This design was run with modified .lib files in place of the original ASAP7 PDK's. Gate delays, capacitances and power were changed (see the excerpt below), so these are not the results of the original ASAP7. The PDK's .lef, .gds and wire RC files are unchanged.

File: config.mk
export PLATFORM = asap7
export DESIGN_NAME = mem_access_stage
export DESIGN_NICKNAME = d
export VERILOG_FILES = /design/src/rtl/mem_access_stage.sv
export SDC_FILE = /design/constraint.sdc
export NUM_CORES = 1
export LEC_CHECK = 0
export ABC_CLOCK_PERIOD_IN_PS = 620
export BUFFER_PORTS_ARGS = -buffer_cell BUFx4_ASAP7_75t_R
export CAP_MARGIN = 15
export CORE_ASPECT_RATIO = 0.7
export CORE_MARGIN = 1.2
export CORE_UTILIZATION = 40
export CORNER = TC
export CTS_BUF_LIST = BUFx8_ASAP7_75t_R
export DETAILED_ROUTE_END_ITERATION = 12
export GPL_ROUTABILITY_DRIVEN = 0
export PLACE_DENSITY_LB_ADDON = 0.08
export SYNTH_ARGS = -nofsm -noshare
export SYNTH_HDL_FRONTEND = slang
export SYNTH_SLANG_ARGS = --single-unit
export TC_NLDM_LIB_FILES = /design/modified/asap7sc7p5t_AO_RVT_TT_nldm_211120.lib /design/modified/asap7sc7p5t_INVBUF_RVT_TT_nldm_220122.lib /design/modified/asap7sc7p5t_OA_RVT_TT_nldm_211120.lib /design/modified/asap7sc7p5t_SIMPLE_RVT_TT_nldm_211120.lib /design/modified/asap7sc7p5t_SEQ_RVT_TT_nldm_220123.lib
File: constraint.sdc
# times in ps, capacitances in fF
create_clock -name i_clk -period 620 [get_ports i_clk]
set_clock_uncertainty 20 [all_clocks]
set_input_delay 31 -clock i_clk [delete_from_list [all_inputs] [get_ports i_clk]]
set_output_delay 31 -clock i_clk [all_outputs]
set_load 0.5 [all_outputs]
File: src/rtl/mem_access_stage.sv
// mem_access_stage: MEM pipeline stage between EX/MEM and MEM/WB.
// Issues load/store requests to a data memory with an ack handshake, stalls
// upstream while the access is outstanding, aborts after DMEM_TIMEOUT
// cycles without an ack, and registers the MEM/WB results.
// Optional feature macro: MEM_ALIGN_CHECK_EN (drop misaligned word accesses
// and pulse o_misaligned); when undefined, DMEM address bits [1:0] are forced
// to zero and o_misaligned stays 0.
module mem_access_stage #(
  parameter int unsigned DMEM_TIMEOUT = 15
) (
  input  logic        i_clk,
  input  logic        i_reset,
  input  logic        i_ex_valid,
  input  logic [1:0]  i_ex_wb,
  input  logic        i_ex_mem_read,
  input  logic        i_ex_mem_write,
  input  logic [31:0] i_ex_alu_result,
  input  logic [31:0] i_ex_store_data,
  input  logic [4:0]  i_ex_write_reg,
  output logic        o_dmem_req_c,
  output logic        o_dmem_we_c,
  output logic [31:0] o_dmem_addr_c,
  output logic [31:0] o_dmem_wdata_c,
  input  logic [31:0] i_dmem_rdata,
  input  logic        i_dmem_ack,
  output logic        o_stall_c,
  output logic [1:0]  o_wb_out,
  output logic [31:0] o_read_data_out,
  output logic [31:0] o_alu_result_out,
  output logic [4:0]  o_write_reg_out,
  output logic        o_mem_error,
  output logic        o_misaligned
);

  localparam int unsigned DATA_W = 32;
  localparam int unsigned REG_W  = 5;
  localparam int unsigned WB_W   = 2;
  localparam int unsigned CNT_W  = (DMEM_TIMEOUT < 1) ? 1 : $clog2(DMEM_TIMEOUT + 1);

  typedef enum logic {
    S_IDLE = 1'b0,
    S_WAIT = 1'b1
  } state_t;

  // Memory request captured when an access has to wait for its ack
  typedef struct packed {
    logic [DATA_W-1:0] addr;
    logic [DATA_W-1:0] wdata;
    logic              we;
    logic [WB_W-1:0]   wb;
    logic [REG_W-1:0]  wr;
  } mem_req_t;

  state_t            r_state;
  logic [CNT_W-1:0]  r_cnt;
  mem_req_t          r_req;
  logic [WB_W-1:0]   r_wb_out;
  logic [DATA_W-1:0] r_read_data_out;
  logic [DATA_W-1:0] r_alu_result_out;
  logic [REG_W-1:0]  r_write_reg_out;
  logic              r_mem_error;
  logic              r_misaligned;

  logic              w_mem_op;
  logic              w_misal;
  logic [DATA_W-1:0] w_addr_mask;
  logic              w_issue;
  logic              w_at_limit;
  logic              w_timeout;
  logic              w_req;
  logic              w_we;
  logic [DATA_W-1:0] w_addr;
  logic [DATA_W-1:0] w_wdata;
  logic              w_stall;

  assign w_mem_op = i_ex_mem_read | i_ex_mem_write;

`ifdef MEM_ALIGN_CHECK_EN
  // Misaligned memory ops are dropped instead of reaching the memory
  assign w_misal     = i_ex_valid & w_mem_op & (i_ex_alu_result[1:0] != 2'b00);
  assign w_addr_mask = '1;
`else
  // Word-aligned memory: the low address bits never reach the memory
  assign w_misal     = 1'b0;
  assign w_addr_mask = {{(DATA_W-2){1'b1}}, 2'b00};
`endif

  // Request decode, memory-side drive and upstream stall
  always_comb begin
    w_issue    = (r_state == S_IDLE) & i_ex_valid & w_mem_op & ~w_misal;
    w_at_limit = (r_cnt == CNT_W'(DMEM_TIMEOUT));
    w_timeout  = (r_state == S_WAIT) & w_at_limit & ~i_dmem_ack;
    w_req      = 1'b0;
    w_we       = 1'b0;
    w_addr     = i_ex_alu_result;
    w_wdata    = i_ex_store_data;
    w_stall    = 1'b0;
    if (r_state == S_WAIT) begin
      w_req   = ~w_timeout;
      w_we    = r_req.we & ~w_timeout;
      w_addr  = r_req.addr;
      w_wdata = r_req.wdata;
      w_stall = ~i_dmem_ack & ~w_timeout;
    end else begin
      w_req   = w_issue;
      w_we    = w_issue & i_ex_mem_write;
      w_stall = w_issue & ~i_dmem_ack;
    end
    w_addr = w_addr & w_addr_mask;
    // Reset silences the memory port and releases upstream immediately
    if (i_reset) begin
      w_req   = 1'b0;
      w_we    = 1'b0;
      w_stall = 1'b0;
    end
  end

  assign o_dmem_req_c   = w_req;
  assign o_dmem_we_c    = w_we;
  assign o_dmem_addr_c  = w_addr;
  assign o_dmem_wdata_c = w_wdata;
  assign o_stall_c      = w_stall;

  // FSM, wait counter, captured request and MEM/WB pipeline registers
  always_ff @(posedge i_clk or posedge i_reset) begin
    if (i_reset) begin
      r_state          <= S_IDLE;
      r_cnt            <= '0;
      r_req            <= '0;
      r_wb_out         <= '0;
      r_read_data_out  <= '0;
      r_alu_result_out <= '0;
      r_write_reg_out  <= '0;
      r_mem_error      <= 1'b0;
      r_misaligned     <= 1'b0;
    end else begin
      r_misaligned <= 1'b0;
      case (r_state)
        S_IDLE: begin
          if (i_ex_valid && !w_mem_op) begin
            r_wb_out         <= i_ex_wb;
            r_alu_result_out <= i_ex_alu_result;
            r_write_reg_out  <= i_ex_write_reg;
            r_read_data_out  <= '0;
          end else if (w_misal) begin
            r_wb_out         <= {1'b0, i_ex_wb[0]};
            r_alu_result_out <= i_ex_alu_result;
            r_write_reg_out  <= i_ex_write_reg;
            r_read_data_out  <= '0;
            r_misaligned     <= 1'b1;
          end else if (w_issue && i_dmem_ack) begin
            r_wb_out         <= i_ex_wb;
            r_alu_result_out <= i_ex_alu_result;
            r_write_reg_out  <= i_ex_write_reg;
            r_read_data_out  <= i_ex_mem_write ? '0 : i_dmem_rdata;
          end else if (w_issue) begin
            r_req <= '{addr:  i_ex_alu_result,
                       wdata: i_ex_store_data,
                       we:    i_ex_mem_write,
                       wb:    i_ex_wb,
                       wr:    i_ex_write_reg};
            r_cnt           <= '0;
            r_state         <= S_WAIT;
            r_wb_out        <= '0;
            r_write_reg_out <= '0;
          end else begin
            r_wb_out        <= '0;
            r_write_reg_out <= '0;
          end
        end
        S_WAIT: begin
          if (i_dmem_ack) begin
            r_wb_out         <= r_req.wb;
            r_alu_result_out <= r_req.addr;
            r_write_reg_out  <= r_req.wr;
            r_read_data_out  <= r_req.we ? '0 : i_dmem_rdata;
            r_state          <= S_IDLE;
          end else if (w_at_limit) begin
            r_wb_out         <= {1'b0, r_req.wb[0]};
            r_alu_result_out <= r_req.addr;
            r_write_reg_out  <= r_req.wr;
            r_read_data_out  <= '0;
            r_mem_error      <= 1'b1;
            r_state          <= S_IDLE;
          end else begin
            r_cnt           <= r_cnt + CNT_W'(1);
            r_wb_out        <= '0;
            r_write_reg_out <= '0;
          end
        end
        default: r_state <= S_IDLE;
      endcase
    end
  end

  assign o_wb_out         = r_wb_out;
  assign o_read_data_out  = r_read_data_out;
  assign o_alu_result_out = r_alu_result_out;
  assign o_write_reg_out  = r_write_reg_out;
  assign o_mem_error      = r_mem_error;
  assign o_misaligned     = r_misaligned;

endmodule

File: asap7_excerpts/config.mk
# Excerpt of asap7/config.mk
# The design's config.mk overrides what is set with ?=.
export DONT_USE_CELLS          = *x1p*_ASAP7* *xp*_ASAP7*
export DONT_USE_CELLS          += SDF* ICG*
export IO_PLACER_H             ?= M4
export IO_PLACER_V             ?= M5
export MIN_ROUTING_LAYER       ?= M2
export MIN_CLK_ROUTING_LAYER   ?= M4
export MAX_ROUTING_LAYER       ?= M7
File: asap7_excerpts/tech.lef
# Excerpt of asap7/lef/asap7_tech_1x_201209.lef
LAYER M2
  TYPE ROUTING ;
  DIRECTION HORIZONTAL ;
  WIDTH 0.018 ;
  PITCH 0.045 0.036 ;
END M2
LAYER M3
  TYPE ROUTING ;
  DIRECTION VERTICAL ;
  PITCH 0.036 ;
  WIDTH 0.018 ;
END M3
LAYER M4
  TYPE ROUTING ;
  DIRECTION HORIZONTAL ;
  PITCH 0.048 ;
  WIDTH 0.024 ;
END M4
LAYER M5
  TYPE ROUTING ;
  DIRECTION VERTICAL ;
  PITCH 0.048 ;
  WIDTH 0.024 ;
END M5
LAYER M6
  TYPE ROUTING ;
  DIRECTION HORIZONTAL ;
  PITCH 0.064 ;
  WIDTH 0.032 ;
END M6
LAYER M7
  TYPE ROUTING ;
  DIRECTION VERTICAL ;
  PITCH 0.064 ;
  WIDTH 0.032 ;
  TYPE ROUTING ;
  DIRECTION VERTICAL ;
END M7
# Excerpt of asap7/lef/asap7sc7p5t_28_R_1x_220121a.lef
SITE asap7sc7p5t
  CLASS CORE ;
  SIZE 0.054 BY 0.270 ;
END asap7sc7p5t
File: asap7_excerpts/setRC.tcl
# Excerpt of asap7/setRC.tcl
# kohm/um and fF/um, for estimates until the routed wires are extracted.
set_layer_rc -layer M2 -resistance 4.62311E-02 -capacitance 1.84542E-01
set_layer_rc -layer M3 -resistance 3.63251E-02 -capacitance 1.53955E-01
set_layer_rc -layer M4 -resistance 2.03083E-02 -capacitance 1.89434E-01
set_layer_rc -layer M5 -resistance 1.93005E-02 -capacitance 1.71593E-01
set_layer_rc -layer M6 -resistance 1.18619E-02 -capacitance 1.76146E-01
set_layer_rc -layer M7 -resistance 1.25311E-02 -capacitance 1.47030E-01
set_wire_rc -signal -resistance 3.23151E-02 -capacitance 1.73323E-01
set_wire_rc -clock -resistance 5.13971E-02 -capacitance 1.44549E-01
File: asap7_excerpts/modified/cells.lib
/* modified .lib (not the original values) */
/* An excerpt, not the whole library; the values are the modified ones that the flow read. It holds,
   for a selection of cell families, the type with the most instances after synthesis (run 1). Some
   cells of the worst setup path after layout (run 1) are included. Delay tables are given for some
   arcs of that path, cut to the rows and columns near its slews and loads. Where several tables fit
   an arc's edges, the slowest sets its delay; tables that set no delay on this path are left out.
   Further tables are examples, with their first few index points only. Units and nominal
   conditions, the same in each file, are given once. Everything else is left out. */
/* /design/modified/asap7sc7p5t_AO_RVT_TT_nldm_211120.lib (modified) */
library (asap7sc7p5t_AO_RVT_TT_nldm_211120) {
  delay_model : table_lookup;
  capacitive_load_unit (1,ff);
  leakage_power_unit : "1pW";
  time_unit : "1ps";
  voltage_unit : "1V";
  input_threshold_pct_fall : 50;
  input_threshold_pct_rise : 50;
  nom_voltage : 0.7;
  output_threshold_pct_fall : 50;
  output_threshold_pct_rise : 50;
  slew_lower_threshold_pct_fall : 10;
  slew_lower_threshold_pct_rise : 10;
  slew_upper_threshold_pct_fall : 90;
  slew_upper_threshold_pct_rise : 90;
  lu_table_template (delay_template_7x7_x1) {
    variable_1 : input_net_transition;
    variable_2 : total_output_net_capacitance;
  }
  cell (AO21x2_ASAP7_75t_R) {
    area : 0.10206;
    leakage_power () {
      value : 283.776;
    }
    pin (Y) {
      direction : output;
      function : "(A1 * A2) + (B)";
      max_capacitance : 92.16;
      timing () {
        related_pin : "A1";
        timing_sense : positive_unate;
        timing_type : combinational;
        cell_rise (delay_template_7x7_x1) {
          index_1 ("5, 10");
          index_2 ("1.44, 2.88");
          values ( \
            "18.2558, 21.5496", \
            "19.2871, 22.5752" \
          );
        }
      }
    }
    pin (A1) {
      direction : input;
      capacitance : 0.506268;
    }
    pin (A2) {
      direction : input;
      capacitance : 0.520338;
    }
    pin (B) {
      direction : input;
      capacitance : 0.520926;
    }
  }
}
/* /design/modified/asap7sc7p5t_INVBUF_RVT_TT_nldm_220122.lib (modified) */
library (asap7sc7p5t_INVBUF_RVT_TT_nldm_211120) {
  lu_table_template (delay_template_7x7_x1) {
    variable_1 : input_net_transition;
    variable_2 : total_output_net_capacitance;
  }
  cell (BUFx24_ASAP7_75t_R) {
    area : 0.4374;
    pin (Y) {
      direction : output;
      function : "A";
      max_capacitance : 1474.56;
      timing () {
        related_pin : "A";
        timing_sense : positive_unate;
        timing_type : combinational;
        cell_fall (delay_template_7x7_x1) {
          index_1 ("40, 80, 160");
          index_2 ("46.08, 92.16");
          values ( \
            "56.9595, 68.1963", \
            "71.6544, 83.0305", \
            "92.4645, 104.337" \
          );
        }
      }
    }
    pin (A) {
      direction : input;
      capacitance : 2.37376;
    }
  }
  cell (BUFx2_ASAP7_75t_R) {
    area : 0.0729;
    leakage_power () {
      value : 229.196;
    }
    pin (Y) {
      direction : output;
      function : "A";
      max_capacitance : 92.16;
    }
    pin (A) {
      direction : input;
      capacitance : 0.539622;
    }
  }
  cell (BUFx4_ASAP7_75t_R) {
    area : 0.10206;
    pin (Y) {
      direction : output;
      function : "A";
      max_capacitance : 184.32;
      timing () {
        related_pin : "A";
        timing_sense : positive_unate;
        timing_type : combinational;
        cell_rise (delay_template_7x7_x1) {
          index_1 ("10, 20, 40");
          index_2 ("2.88, 5.76, 11.52");
          values ( \
            "31.761, 36.752, 44.7935", \
            "36.2214, 40.9818, 49.1232", \
            "44.5132, 49.2743, 57.4528" \
          );
        }
      }
    }
    pin (A) {
      direction : input;
      capacitance : 0.544139;
    }
  }
  cell (INVx2_ASAP7_75t_R) {
    area : 0.05832;
    leakage_power () {
      value : 163.709;
    }
    pin (Y) {
      direction : output;
      function : "!A";
      max_capacitance : 92.16;
    }
    pin (A) {
      direction : input;
      capacitance : 1.27631;
    }
  }
  cell (INVx4_ASAP7_75t_R) {
    area : 0.08748;
    pin (Y) {
      direction : output;
      function : "!A";
      max_capacitance : 184.32;
      timing () {
        related_pin : "A";
        timing_sense : negative_unate;
        timing_type : combinational;
        cell_fall (delay_template_7x7_x1) {
          index_1 ("40, 80, 160");
          index_2 ("2.88, 5.76, 11.52");
          values ( \
            "17.2551, 23.6708, 33.1722", \
            "22.4627, 31.3428, 44.5325", \
            "28.9964, 41.1494, 59.3046" \
          );
        }
      }
    }
    pin (A) {
      direction : input;
      capacitance : 2.5;
    }
  }
}
/* /design/modified/asap7sc7p5t_OA_RVT_TT_nldm_211120.lib (modified) */
library (asap7sc7p5t_OA_RVT_TT_nldm_211120) {
  lu_table_template (delay_template_7x7_x1) {
    variable_1 : input_net_transition;
    variable_2 : total_output_net_capacitance;
  }
  power_lut_template (power_template_7x7_x1) {
    variable_1 : input_transition_time;
    variable_2 : total_output_net_capacitance;
  }
  cell (OA21x2_ASAP7_75t_R) {
    area : 0.10206;
    leakage_power () {
      value : 225.834;
    }
    pin (Y) {
      direction : output;
      function : "(A1 * B) + (A2 * B)";
      max_capacitance : 92.16;
      timing () {
        related_pin : "B";
        timing_sense : positive_unate;
        timing_type : combinational;
        when : "(A1 * !A2)";
        cell_rise (delay_template_7x7_x1) {
          index_1 ("10, 20, 40, 80");
          index_2 ("1.44, 2.88");
          values ( \
            "21.1081, 24.49", \
            "23.2138, 26.5903", \
            "26.9516, 30.3691", \
            "32.5613, 36.0718" \
          );
        }
      }
      internal_power () {
        related_pin : "B";
        when : "(!A1 * A2)";
        rise_power (power_template_7x7_x1) {
          index_1 ("5, 10");
          index_2 ("1.44, 2.88, 5.76");
          values ( \
            "0.176781, 0.185324, 0.193991", \
            "0.173012, 0.181298, 0.190186" \
          );
        }
      }
    }
    pin (A1) {
      direction : input;
      capacitance : 0.554684;
    }
    pin (A2) {
      direction : input;
      capacitance : 0.584891;
    }
    pin (B) {
      direction : input;
      capacitance : 0.572654;
    }
  }
}
/* /design/modified/asap7sc7p5t_SIMPLE_RVT_TT_nldm_211120.lib (modified) */
library (asap7sc7p5t_SIMPLE_RVT_TT_nldm_211120) {
  lu_table_template (delay_template_7x7_x1) {
    variable_1 : input_net_transition;
    variable_2 : total_output_net_capacitance;
  }
  power_lut_template (power_template_7x7_x1) {
    variable_1 : input_transition_time;
    variable_2 : total_output_net_capacitance;
  }
  cell (AND2x2_ASAP7_75t_R) {
    area : 0.08748;
    leakage_power () {
      value : 178.245;
    }
    pin (Y) {
      direction : output;
      function : "(A * B)";
      max_capacitance : 92.16;
      timing () {
        related_pin : "A";
        timing_sense : positive_unate;
        timing_type : combinational;
        cell_rise (delay_template_7x7_x1) {
          index_1 ("5, 10, 20");
          index_2 ("1.44, 2.88");
          values ( \
            "24.527, 29.0497", \
            "26.0559, 30.565", \
            "28.9697, 33.4711" \
          );
        }
      }
    }
    pin (A) {
      direction : input;
      capacitance : 0.45916;
    }
    pin (B) {
      direction : input;
      capacitance : 0.500006;
    }
  }
  cell (NAND2x1_ASAP7_75t_R) {
    area : 0.08748;
    leakage_power () {
      value : 92.1479;
    }
    pin (Y) {
      direction : output;
      function : "(!A) + (!B)";
      max_capacitance : 46.08;
      timing () {
        related_pin : "A";
        timing_sense : negative_unate;
        timing_type : combinational;
        cell_rise (delay_template_7x7_x1) {
          index_1 ("160, 320");
          index_2 ("0.72, 1.44, 2.88");
          values ( \
            "32.3466, 38.5222, 48.4551", \
            "45.9489, 54.0948, 67.6679" \
          );
        }
      }
      internal_power () {
        related_pin : "B";
        rise_power (power_template_7x7_x1) {
          index_1 ("5, 10, 20");
          index_2 ("0.72, 1.44, 2.88");
          values ( \
            "0.195834, 0.203624, 0.209934", \
            "0.18813, 0.194233, 0.201293", \
            "0.180508, 0.185152, 0.192187" \
          );
        }
      }
    }
    pin (A) {
      direction : input;
      capacitance : 0.980281;
    }
    pin (B) {
      direction : input;
      capacitance : 0.980428;
    }
  }
  cell (NOR2x1_ASAP7_75t_R) {
    area : 0.08748;
    leakage_power () {
      value : 96.0135;
    }
    pin (Y) {
      direction : output;
      function : "(!A * !B)";
      max_capacitance : 46.08;
      timing () {
        related_pin : "A";
        timing_sense : negative_unate;
        timing_type : combinational;
        cell_rise (delay_template_7x7_x1) {
          index_1 ("5, 10");
          index_2 ("0.72, 1.44");
          values ( \
            "11.3003, 14.7164", \
            "13.1311, 16.5741" \
          );
        }
      }
    }
    pin (A) {
      direction : input;
      capacitance : 0.741006;
    }
    pin (B) {
      direction : input;
      capacitance : 0.752713;
    }
  }
  cell (OR5x1_ASAP7_75t_R) {
    area : 0.11664;
    leakage_power () {
      value : 121.379;
    }
    pin (Y) {
      direction : output;
      function : "(A) + (B) + (C) + (D) + (E)";
      max_capacitance : 46.08;
      timing () {
        related_pin : "A";
        timing_sense : positive_unate;
        timing_type : combinational;
        cell_rise (delay_template_7x7_x1) {
          index_1 ("5, 10, 20");
          index_2 ("0.72, 1.44");
          values ( \
            "14.0601, 16.8113", \
            "15.532, 18.2614", \
            "18.3451, 21.0542" \
          );
        }
      }
    }
    pin (A) {
      direction : input;
      capacitance : 0.490828;
    }
    pin (B) {
      direction : input;
      capacitance : 0.446184;
    }
    pin (C) {
      direction : input;
      capacitance : 0.444606;
    }
    pin (D) {
      direction : input;
      capacitance : 0.445204;
    }
    pin (E) {
      direction : input;
      capacitance : 0.480647;
    }
  }
  cell (TIEHIx1_ASAP7_75t_R) {
    area : 0.04374;
    leakage_power () {
      value : 0.990821;
    }
    pin (H) {
      direction : output;
      function : "1";
    }
  }
}
/* /design/modified/asap7sc7p5t_SEQ_RVT_TT_nldm_220123.lib (modified) */
library (asap7sc7p5t_SEQ_RVT_TT_nldm_220123) {
  lu_table_template (delay_template_7x7) {
    variable_1 : input_net_transition;
    variable_2 : total_output_net_capacitance;
  }
  power_lut_template (passive_power_template_7x1) {
    variable_1 : input_transition_time;
  }
  cell (DFFASRHQNx1_ASAP7_75t_R) {
    area : 0.37908;
    leakage_power () {
      value : 282.784;
    }
    pin (QN) {
      direction : output;
      function : "IQN";
      max_capacitance : 46.08;
      timing () {
        related_pin : "CLK";
        timing_sense : non_unate;
        timing_type : rising_edge;
        cell_rise (delay_template_7x7) {
          index_1 ("10, 20");
          index_2 ("11.52, 23.04");
          values ( \
            "89.3495, 128.452", \
            "92.2216, 131.192" \
          );
        }
      }
    }
    pin (CLK) {
      direction : input;
      capacitance : 0.324029;
      internal_power () {
        when : "(!D * !RESETN * !SETN * !QN)";
        rise_power (passive_power_template_7x1) {
          index_1 ("5, 10, 20");
          values ( \
            "0.165549, 0.163747, 0.160721" \
          );
        }
      }
    }
    pin (D) {
      direction : input;
      capacitance : 0.393175;
    }
    pin (RESETN) {
      direction : input;
      capacitance : 0.517853;
    }
    pin (SETN) {
      direction : input;
      capacitance : 0.755615;
    }
    ff (IQN,IQNN) {
      clear : "!SETN";
      clocked_on : "CLK";
      next_state : "!D";
      preset : "!RESETN";
    }
  }
}
# results with the modified .lib
After elaboration in Yosys (flattened, before gate mapping)
Cells that the tools add are included.
{"block": "word_totals", "reg_bits": 149, "out_inout_bits": 140}
{"block": "op_classes", "n_addsub": 1, "eq_ne": 8, "mux": 42, "bitwise_logic": 14, "n_reduce_logical": 7}
{"operator": "2-to-1 mux 32 bit", "count": 12}
{"operator": "case mux 32 bit (2 select lines)", "count": 2}
{"operator": "2-to-1 mux 4 bit", "count": 5}
{"operator": "2-to-1 mux 5 bit", "count": 4}
{"operator": "2-to-1 mux 1 bit", "count": 12}
{"operator": "case mux 5 bit (2 select lines)", "count": 1}
{"operator": "AND 1 bit", "count": 8}
{"operator": "inequality test 2 bit (second input constant)", "count": 4}
{"operator": "case mux 4 bit (2 select lines)", "count": 1}
{"operator": "2-to-1 mux 2 bit", "count": 3}
{"operator": "NOT 1 bit", "count": 5}
{"operator": "AND reduction 5 bit", "count": 1}
{"operator": "adder 4 x 1 -> 4 bit (second input constant)", "count": 1}
{"operator": "== test 4 bit (second input constant)", "count": 1}
{"operator": "case mux 2 bit (2 select lines)", "count": 1}
{"operator": "AND reduction 4 bit", "count": 1}
{"operator": "inequality test 3 x 1 -> 1 bit (second input constant)", "count": 1}
{"operator": "inequality test 3 x 2 -> 1 bit (second input constant)", "count": 1}
{"operator": "AND reduction 3 bit", "count": 1}
{"operator": "logical AND 1 bit", "count": 2}
{"operator": "inequality test 2 x 1 -> 1 bit (second input constant)", "count": 1}
{"operator": "case mux 1 bit (2 select lines)", "count": 1}
{"operator": "AND reduction 2 bit", "count": 1}
{"operator": "logical NOT 1 bit", "count": 1}
{"operator": "bitwise OR 1 bit", "count": 1}

Longest topological paths before layout
Gate-level depths: netlist (run 1).
{"block": "logic_depth", "depth_word": 7, "ltp_mapped": 7, "mapped_depth_nobuf": 4}

Worst setup path before layout (run 1)
Ideal clock, no wire load.
{"block": "synth_timing", "kind": "input port to output port", "start": "input port i_reset", "end": "output port o_stall_c", "arrival_ps": 547.1, "required_time_ps": 569.0, "slack_ps": 21.9, "stages": 2, "path_cell_list": "INVx1 AND2x2"}
{"block": "synth_via", "elab_chain_len": 1}
{"element": "start, declared", "line_no": "12", "text": "input logic i_reset,"}
{"element": "2-to-1 mux 1 bit", "line_no": "111", "text": "if (i_reset) begin"}
{"element": "end, declared", "line_no": "26", "text": "output logic o_stall_c,"}
No other way between the ends.

Worst setup path after layout (run 1)
{"block": "layout_timing", "start": "register r_state", "end": "output port o_dmem_addr_c[27]"}
{"block": "layout_via", "elab_chain_len": 1}
{"element": "start, declared", "line_no": "54", "text": "state_t r_state;"}
{"element": "start signal, assigned", "line_no": "127", "text": "r_state <= S_IDLE;"}
{"element": "start signal, assigned", "line_no": "163", "text": "r_state <= S_WAIT;"}
{"element": "start signal, assigned", "line_no": "177", "text": "r_state <= S_IDLE;"}
{"element": "2-to-1 mux 32 bit", "line_no": "98", "text": "if (r_state == S_WAIT) begin"}
{"element": "end, declared", "line_no": "22", "text": "output logic [31:0] o_dmem_addr_c,"}
No other way between the ends.

Cells and area after synthesis (run 1), for the excerpt's cell types
{"lib_cell": "OA21x2", "count": 167, "area_um2": 17.044}
{"lib_cell": "DFFASRHQNx1", "count": 149, "area_um2": 56.483}
{"lib_cell": "NAND2x1", "count": 140, "area_um2": 12.247}
{"lib_cell": "AO21x2", "count": 58, "area_um2": 5.919}
{"lib_cell": "INVx2", "count": 50, "area_um2": 2.916}
{"lib_cell": "BUFx2", "count": 47, "area_um2": 3.426}
{"lib_cell": "AND2x2", "count": 5, "area_um2": 0.437}
{"lib_cell": "NOR2x1", "count": 5, "area_um2": 0.437}
{"lib_cell": "OR5x1", "count": 3, "area_um2": 0.350}
{"lib_cell": "TIEHIx1", "count": 1, "area_um2": 0.044}
{"lib_cell": "types not in the excerpt (24)", "count": 159, "area_um2": 22.949}
{"lib_cell": "all cells", "count": 784, "area_um2": 122.253}

Worst setup path after layout (run 1), arc by arc
Loads are pin plus wire capacitance. Wire resistance can move a delay away from a plain table lookup.
{"block": "layout_launch", "kind": "flip-flop to output port", "launch_clk_at_ps": 80.6}
{"lib_cell": "DFFASRHQNx1", "arc": "CLK->QN", "edge_in_out": "rise->rise", "input_wire_delay_ps": 0.0, "input_slew_ps": 18.1, "output_load_fF": 12.58, "arc_delay_ps": 94.5, "out_arrival_ps": 175.2}
{"lib_cell": "INVx4", "arc": "A->Y", "edge_in_out": "rise->fall", "input_wire_delay_ps": 1.5, "input_slew_ps": 106.5, "output_load_fF": 5.32, "arc_delay_ps": 32.8, "out_arrival_ps": 209.5}
{"lib_cell": "BUFx24", "arc": "A->Y", "edge_in_out": "fall->fall", "input_wire_delay_ps": 0.5, "input_slew_ps": 41.1, "output_load_fF": 72.13, "arc_delay_ps": 49.4, "out_arrival_ps": 259.4}
{"lib_cell": "NAND2x1", "arc": "A->Y", "edge_in_out": "fall->rise", "input_wire_delay_ps": 70.4, "input_slew_ps": 223.4, "output_load_fF": 0.68, "arc_delay_ps": 37.3, "out_arrival_ps": 367.1}
{"lib_cell": "OA21x2", "arc": "B->Y", "edge_in_out": "rise->rise", "input_wire_delay_ps": 0.1, "input_slew_ps": 36.9, "output_load_fF": 1.45, "arc_delay_ps": 26.4, "out_arrival_ps": 393.5}
{"lib_cell": "BUFx4", "arc": "A->Y", "edge_in_out": "rise->rise", "input_wire_delay_ps": 0.1, "input_slew_ps": 16.3, "output_load_fF": 1.39, "arc_delay_ps": 32.0, "out_arrival_ps": 425.7}
{"block": "layout_path_end", "arrival_ps": 425.9, "required_time_ps": 569.0, "slack_ps": 143.1}

# results with the modified .lib
==> metrics.md, run 1 <==
| Metric | Value |
|---|---|
| Outcome | `complete, no violations` |
| Worst reg2reg path endpoint | `o_alu_result_out[10]` |
| P_int | `0.450 mW` |
| Core ar. | `298 um^2` |
| Cts hold-fix bufs | `222` |
| Remaining global-route overflow | `0` |
| Yosys warns | `1` |
| Total Routed Length | `3010 um` |
| Largest net degree at the start of global routing | `approximately 140` |
| Cell variety after synth | `34` |
| Die extent in x | `~23 um` |
| Nets | `1468` |
| Max Cap Viol | `0` |
| CP Class | `flip-flop to output port` |
| GRT Resource Usage Total | `0.0914` |
| Internal reg-to-reg setup slack | `~170 ps` |
| Share of cells above drive strength 1 | `0.627` |
| CTS root buf | `BUFx8` |
| Port bufs | `approximately 250` |
| HP Class | `input port to asynchronous set/reset pin` |
| Area Overhead vs Synth | `40.8%` |
| Sink Count | `149` |
| Die Area | `397 um^2` |
| WP data arrival | `426 ps` |
| CP Launch Type | `flip-flop` |
| Xor/xnor share of the synthesized area | `0` |
| M3 WL | `1390 um` |
| Filler instances | `1642` |
| Slew HR | `0.0443` |
| Most common cell after layout, fill and taps aside | `BUFx4` |
| FFs w/ async S/R, synth | `1.00` |
| Crit-path max cell delay | `95 ps` |
| Synthesized area | `between 100 and 150 um^2` |
| Routed len/inst | `2.03 um` |
| DR pass1 iterations | `4` |
| M2 WL | `~1200 um` |
| Syn_area_per_cell | `between 0.15 and 0.2 um^2` |
| Top FF cell, synth | `DFFASRHQNx1` |
| Clk pwr share | `0.219` |
| Commonest cells after routing, fill and taps aside | `245 x BUFx4, 222 x BUFx2, 167 x OA21x2` |
| Worst reg2reg path depth | `5` |
| DRC | `0` |
| Tcrit/Tclk final | `0.769` |
| CTS clk-pin slew, worst paths | `18 ps` |
| CP cell instances | `INVx4, BUFx24, NAND2x1, OA21x2, BUFx4` |
| Clk buf depth | `2` |
| Peak supply drop | `around 1.3 mV` |
| Post-CTS sizing | `0` |
| Net Sw Frac | `0.378` |
| Main combinational cell family by area after synthesis | `compound AO/OA/AOI/OAI gates` |
| Post-DP HPWL | `1960 um` |
| Detail Route Antenna Nets | `0` |
| Leakage | `between 150 and 200 nW` |
| First-pass GRT wire length | `4630 um` |
| Setup TNS | `0 ps` |
| Gate power share | `0.439` |
| Die Y | `17.0 um` |
| Flops & latches, synth | `149` |
| Number of setup buffers added after CTS | `0` |
| Worst-margin pin slew | `306 ps` |
| I/O Pins | `249` |
| Crit path time final | `477 ps` |
| RSZ-0062 raised after global routing | `no` |
| CP Launch Point | `r_state` |
| Cell family contributing the most delay on the critical path | `buffers and inverters` |
| CTS buffer count | `17` |
| Net Switching | `0.274 mW` |
| Compound-Gate Fraction of Synth Area | `0.321` |
| Crit. End Element | `output port` |
| Buf/Inv on CP | `3` |
| Slowest CP cell | `DFFASRHQNx1` |
| Worst hold margin | `~4.1 ps` |
| Seq pwr share | `0.342` |
| Adder-cell area share of the yosys netlist | `0` |
| Syn Inst Count | `slightly below 800` |
| Diodes inserted | `0` |
| Seq/Total Area, Yosys | `0.462` |
| Via density | `6.45` |
| Routed via count | `9526` |
| CTS tree | `built` |
| Effective utilization at floorplan | `0.410` |
| Vias in the first global route | `roughly 9000` |
| Critical path fanouts, max | `82` |
| Final Hold Vio Count | `0` |
| F_max | `2100 MHz` |
| Iter 0 DRT Violations | `239` |
| M4 Wirelength | `295 um` |
| Slew Viols, Final | `0` |
| Worst-Skew Late Latency | `just over 80 ps` |
| Final setup viols | `0` |
| Row cnt | `53` |
| Reg2reg start | `r_state` |
| H-tree Lvls | `4` |
| Critical Path RT | `approximately 570 ps` |
| Pwr/cell area | `4210 mW/mm^2` |
| Simple-gate area share of the yosys netlist | `0.123` |
[power groups by stage]
| stage | logic (mW) | registers, mW | clock network [mW] |
|---|---|---|---|
| after floorplan | 0.218 | 0.246 | 0 |
| after global placement | 0.300 | 0.250 | 0 |
| after detailed placement | 0.301 | 0.251 | 0 |
| after CTS | 0.319 | 0.248 | 0.163 |
| after global routing | 0.337 | 0.251 | 0.173 |
| final | 0.318 | 0.248 | 0.159 |
[cell type report]
class / count / area, um^2 / share of cell area
Tie cell: 152 / 6.65 / 0.0386
Tap cell: 106 / 3.09 / 0.0180
Multi-Input combinational cell: 475 / 54.3 / 0.316
Sequential cell: 149 / 56.5 / 0.328
Clock inverter: 11 / 0.714 / 0.00415
Inverter: 87 / 4.62 / 0.0269
Timing Repair Buffer: 477 / 42.7 / 0.248
Clock buffer: 20 / 3.50 / 0.0203
[worst register-to-register path, delay by kind of cell (launching register included)]
kind | cells | stage delay (ps)
simple gates | 3 | 205
flops | 1 | 95
buf+inv | 1 | 79
compound gates | 1 | 37
[metrics by stage]
step | util | std cells | power [mW] | cell area, um^2 | setup WS (ps)
2_1_floorplan | - | 934 | 0.464 | 129 | 21.9
3_3_place_gp | 0.509 | 1224 | 0.550 | 152 | 179
3_5_place_dp | 0.509 | 1224 | 0.552 | 152 | 176
4_1_cts | 0.577 | 1477 | 0.729 | 172 | 169
5_1_grt | 0.577 | 1477 | 0.760 | 172 | 136
6_report | 0.577 | 1477 | 0.724 | 172 | 143
[worst max path at each step]
stage                      endpoint  slack [ps]  cells after the start
6_report          o_dmem_addr_c[27]         143                      5
5_1_grt           o_dmem_addr_c[29]         136                      5
4_1_cts        o_alu_result_out[10]         169                      5
3_5_place_dp   o_alu_result_out[10]         176                      5
3_3_place_gp    o_alu_result_out[9]         179                      5
2_1_floorplan             o_stall_c          22                      2
[metal layers]
metal,track usage,part of all wire
M3,0.175,0.46
M5,0.0255,0.046
M7,0,0
M6,0,0
M4,0.0347,0.098
M2,0.214,0.39
[cell families (layout without fill, tap and decap cells)]
kind of cell / Yosys count / count (layout)
and+or+nand+nor: 165 / 165
buffers and inverters: 158 / 595
DFF: 149 / 149
other: 2 / 152
AOI/OAI and AO/OA: 310 / 310
[registers in the layout (all words and copies together), names as in the netlist]
register	flops
o_read_data_out	32
r_req	72
r_state	1
o_write_reg_out	5
o_wb_out	2
o_alu_result_out	32
r_cnt	4
o_mem_error	1
[synth_stat cells (2+ instances only)]
cell type    count  area share
OA21x2         167        0.14
DFFASRHQNx1    149        0.46
NAND2x1        140        0.10
OA31x2          62        0.11
AO21x2          58       0.048
INVx2           50       0.024
BUFx2           47       0.028
INVx1           37       0.013
BUFx3           16       0.011
BUFx12f          7       0.015
AO22x1           6      0.0064
AND2x2           5      0.0036
NOR2x1           5      0.0036
OAI21x1          5      0.0048
AO21x1           4      0.0029
OR5x1            3      0.0029
AND2x4           2      0.0024
AO32x1           2      0.0019
AOI21x1          2      0.0019
OR3x1            2      0.0014
OR4x1            2      0.0017
Power figures use the tool's default switching activity.
==> run 2: changes to the inputs <==
--- a/config.mk
+++ b/config.mk
@@ -5,7 +5,8 @@
 export SDC_FILE = /design/constraint.sdc
 export NUM_CORES = 1
 export LEC_CHECK = 0
-export ABC_CLOCK_PERIOD_IN_PS = 620
+export ABC_AREA = 1
+export ABC_CLOCK_PERIOD_IN_PS = 475
 export BUFFER_PORTS_ARGS = -buffer_cell BUFx4_ASAP7_75t_R
 export CAP_MARGIN = 15
 export CORE_ASPECT_RATIO = 0.7
==> constraint.sdc (replaced) <==
# times in ps, capacitances in fF
create_clock -name i_clk -period 475 [get_ports i_clk]
set_clock_uncertainty 20 [all_clocks]
set_input_delay 23.75 -clock i_clk [delete_from_list [all_inputs] [get_ports i_clk]]
set_output_delay 23.75 -clock i_clk [all_outputs]
set_load 0.5 [all_outputs]
# results with the modified .lib
==> run 2 against run 1 <==
  * Combinational power increased by 43%
  * Synthesized area is 1.4% higher
  * Power is 34% higher
  * Global-route usage down 0.33 points
  * Worst setup slack got worse by 110 ps
  * Register-to-register slack worse by 47 ps
==> metrics.md, run 2 <==
| Metric | Value |
|---|---|
| Outcome | `complete, no violations (unchanged)` |
| CP Launch Type | `flip-flop (unchanged)` |
| Slew HR | `0.320 (was 0.0443)` |
| Crit path time final | `446 ps` |
| Area Overhead vs Synth | `42.6% (was 40.8%)` |
| First-pass GRT wire length | `4610 um (was 4630 um)` |
| Worst reg2reg path depth | `6 (was 5)` |
| Critical Path RT | `431 ps (was 569 ps)` |
| I/O Pins | `249 (unchanged)` |
| Final Worst Setup Slack | `28.6 ps (was 143 ps)` |
| Cell area after placement | `153 um^2 (was 152 um^2)` |
| Slew Viols, Final | `0 (unchanged)` |
| GRT Resource Usage Total | `0.0881 (was 0.0914)` |
| Yosys warns | `1 (unchanged)` |
| Synth top area cells | `DFFASRHQNx1 46%, NAND2x1 17%, OA21x2 6.0% (was DFFASRHQNx1 46%, OA21x2 14%, OA31x2 11%)` |
| CTS tree | `built (unchanged)` |
| Total Routed Length | `2880 um (was 3010 um)` |
| Synth area leader | `DFFASRHQNx1 (unchanged)` |
| Die Area | `401 um^2 (was 397 um^2)` |
| HP Class | `input port to flip-flop (was input port to asynchronous set/reset pin)` |
| Final instance area | `177 um^2 (was 172 um^2)` |
| Nets | `1633 (was 1468)` |
| Post-CTS sizing | `0 (unchanged)` |
| Largest net degree at the start of global routing | `128 (was 138)` |
| Share of cells above drive strength 1 | `0.450 (was 0.627)` |
| Sink Count | `149 (unchanged)` |
| Detail Route Antenna Nets | `0 (unchanged)` |
| CTS buffer count | `17 (unchanged)` |
| DR pass1 iterations | `4 (unchanged)` |
| Min-Delay Path Depth | `5` |
| Cts hold-fix bufs | `267 (was 222)` |
| Post-placement cell count | `1336 (was 1224)` |
| Synthesized area | `124 um^2 (was 122 um^2)` |
| CTS root buf | `BUFx8 (unchanged)` |
| CP Launch Point | `r_state (unchanged)` |
| Routed len/inst | `1.75 um (was 2.03 um)` |
| Worst-margin pin slew | `218 ps (was 306 ps)` |
| Via density | `5.94 (was 6.45)` |
| Peak supply drop | `2.16 mV (was 1.33 mV)` |
| Syn_area_per_cell | `0.137 um^2 (was 0.156 um^2)` |
| M2 WL | `1160 um (was 1190 um)` |
| Effective utilization at floorplan | `0.413 (was 0.410)` |
| Setup TNS | `0 ps (unchanged)` |
| Clk buf depth | `2 (unchanged)` |
| Clk pwr share | `0.207 (was 0.219)` |
| Pwr/cell area | `5490 mW/mm^2 (was 4210 mW/mm^2)` |
| Cell variety after synth | `28 (was 34)` |
| RSZ-0062 raised after global routing | `no (unchanged)` |
| FFs w/ async S/R, synth | `1.00 (unchanged)` |
| Most common cell after layout, fill and taps aside | `BUFx2 (was BUFx4)` |
| Die Y | `17.1 um (was 17.0 um)` |
| Post-layout util | `0.589 (was 0.577)` |
| Seq pwr share | `0.325 (was 0.342)` |
| F_max | `2240 MHz` |
| Crit-path max cell delay | `100 ps (was 95 ps)` |
| Remaining global-route overflow | `0 (unchanged)` |
| CP cell instances | `BUFx3, NOR2x1, AO21x1, BUFx4 (was INVx4, BUFx24, NAND2x1, OA21x2, BUFx4)` |
| Diodes inserted | `0 (unchanged)` |
| CTS clk-pin slew, worst paths | `18 ps (about the same)` |
| Max Cap Viol | `0 (unchanged)` |
| Row cnt | `53 (unchanged)` |
| Slowest CP cell | `BUFx3 (was DFFASRHQNx1)` |
| Top FF cell, synth | `DFFASRHQNx1 (unchanged)` |
| Crit. End Element | `output port (unchanged)` |
| Flops & latches, synth | `149 (unchanged)` |
| CP Class | `flip-flop to output port (unchanged)` |
| Syn Inst Count | `902 (was 784)` |
| Net Switching | `0.395 mW (was 0.274 mW)` |
| Worst reg2reg path endpoint | `r_req[36] (was o_alu_result_out[10])` |
| P_int | `0.574 mW (was 0.450 mW)` |
| Area of the multi-input gates | `54.1 um^2 (was 54.3 um^2)` |
| DRC | `0 (unchanged)` |
| Commonest cells post-synth | `236 x NAND2x1, 149 x DFFASRHQNx1, 111 x INVx1, 73 x OA21x2, 70 x NOR2x1 (was 167 x OA21x2, 149 x DFFASRHQNx1, 140 x NAND2x1, 62 x OA31x2, 58 x AO21x2)` |
| Final Hold Vio Count | `0 (unchanged)` |
| CP endpoint | `o_dmem_addr_c[11] (was o_dmem_addr_c[27])` |
| Critical path fanouts, max | `58 (was 82)` |
| M4 Wirelength | `211 um (was 295 um)` |
| Biggest register | `r_req (unchanged)` |
| Synth top area share | `0.456 (was 0.462)` |
| Top-count cell post-synth | `NAND2x1 (was OA21x2)` |
| Die extent in x | `23.4 um (was 23.3 um)` |
| M3 WL | `1350 um (was 1390 um)` |
| Leakage | `182 nW (was 185 nW)` |
| Net Sw Frac | `0.408 (was 0.378)` |
| FF+latch area | `56.5 um^2 (unchanged)` |
| Tcrit/Tclk final | `0.940` |
| Gate power share | `0.468 (was 0.439)` |
| Port bufs | `245 (unchanged)` |
| Reg2reg start | `r_state (unchanged)` |
| Iter 0 DRT Violations | `192 (was 239)` |
| Final setup viols | `0 (unchanged)` |
| Worst-Skew Late Latency | `82 ps (was 81 ps)` |
| Number of setup buffers added after CTS | `0 (unchanged)` |
| Final Non-Filler Cells | `1642 (was 1477)` |
| Routed via count | `9753 (was 9526)` |
| Vias in the first global route | `9202 (was 9006)` |
| WP data arrival | `403 ps (was 426 ps)` |
| Seq/Total Area, Yosys | `0.456 (was 0.462)` |
| Worst slack, placed | `128 ps (was 176 ps)` |
| H-tree Lvls | `4 (unchanged)` |
| Commonest cells after routing, fill and taps aside | `275 x BUFx2, 245 x BUFx4, 236 x NAND2x1 (was 245 x BUFx4, 222 x BUFx2, 167 x OA21x2)` |
| Filler instances | `1717 (was 1642)` |
| Post-DP HPWL | `2020 um (was 1960 um)` |
| Core ar. | `300 um^2 (was 298 um^2)` |
| Max reg flops | `72 (unchanged)` |
| Internal reg-to-reg setup slack | `120 ps (was 168 ps)` |
[run 2: changes by cell type after synthesis, sizes merged, moves of 14 or more]
cell	before	now
OA31	62	0
OA21	167	73
NAND2	140	282
BUF	71	85
INV	87	113
NOR2	6	72
AOI21	2	38
[run 2: critical path, delay by kind of cell (launching register included)]
| family | cells | cell delay, ps |
|---|---|---|
| compound gates | 1 | 32 |
| buf+inv | 2 | 136 |
| simple gates | 1 | 42 |
| flops | 1 | 80 |
[run 2: area by class of cell]
type                    instances  share of cell area
flip-flops and latches        149               0.320
multi-input cells             553               0.306
repair buffers                538               0.267
tie cells                     152              0.0376
inverters                     113              0.0285
clock buffers                  20              0.0198
well taps                     106              0.0175
clock inverters                11             0.00338
[run 2: worst min path at each step]
stage	startpoint	end
after detailed placement	r_cnt[3]	r_cnt[3]
after CTS	i_ex_alu_result[12]	r_req[52]
after global placement	r_cnt[3]	r_cnt[3]
after global routing	i_ex_alu_result[6]	r_req[46]
after floorplan	i_ex_write_reg[0]	o_write_reg_out[0]
final	i_ex_alu_result[20]	o_alu_result_out[20]
[run 2: logic make-up after synthesis]
logic type / synth area share
flops: 0.456
simple gates: 0.277
other cells: 0.000706
buf+inv: 0.107
compound gates: 0.160
[run 2: routing by layer]
metal,up-vias,global-route usage,part of all wire
M5,0,0.0302,0.053
M1,3815,-,-
M3,459,0.168,0.47
M7,-,0,0
M2,5291,0.202,0.40
M4,188,0.0334,0.073
M6,0,0,0
[run 2: power by group through the flow]
stage | Combinational, mW | Clock [mW] | Sequential (mW)
CTS | 0.458 | 0.205 | 0.315
global placement | 0.418 | 0 | 0.320
finish | 0.454 | 0.201 | 0.315
global route | 0.485 | 0.217 | 0.320
floorplan | 0.308 | 0 | 0.315
detailed placement | 0.419 | 0 | 0.320
[run 2: stage by stage]
step	total power, mW	hold WS, ps
detailed placement	0.739	27.4
global route	1.02	0.0932
CTS	0.978	0.177
floorplan	0.623	7.08
finish	0.970	2.97
global placement	0.738	28.8
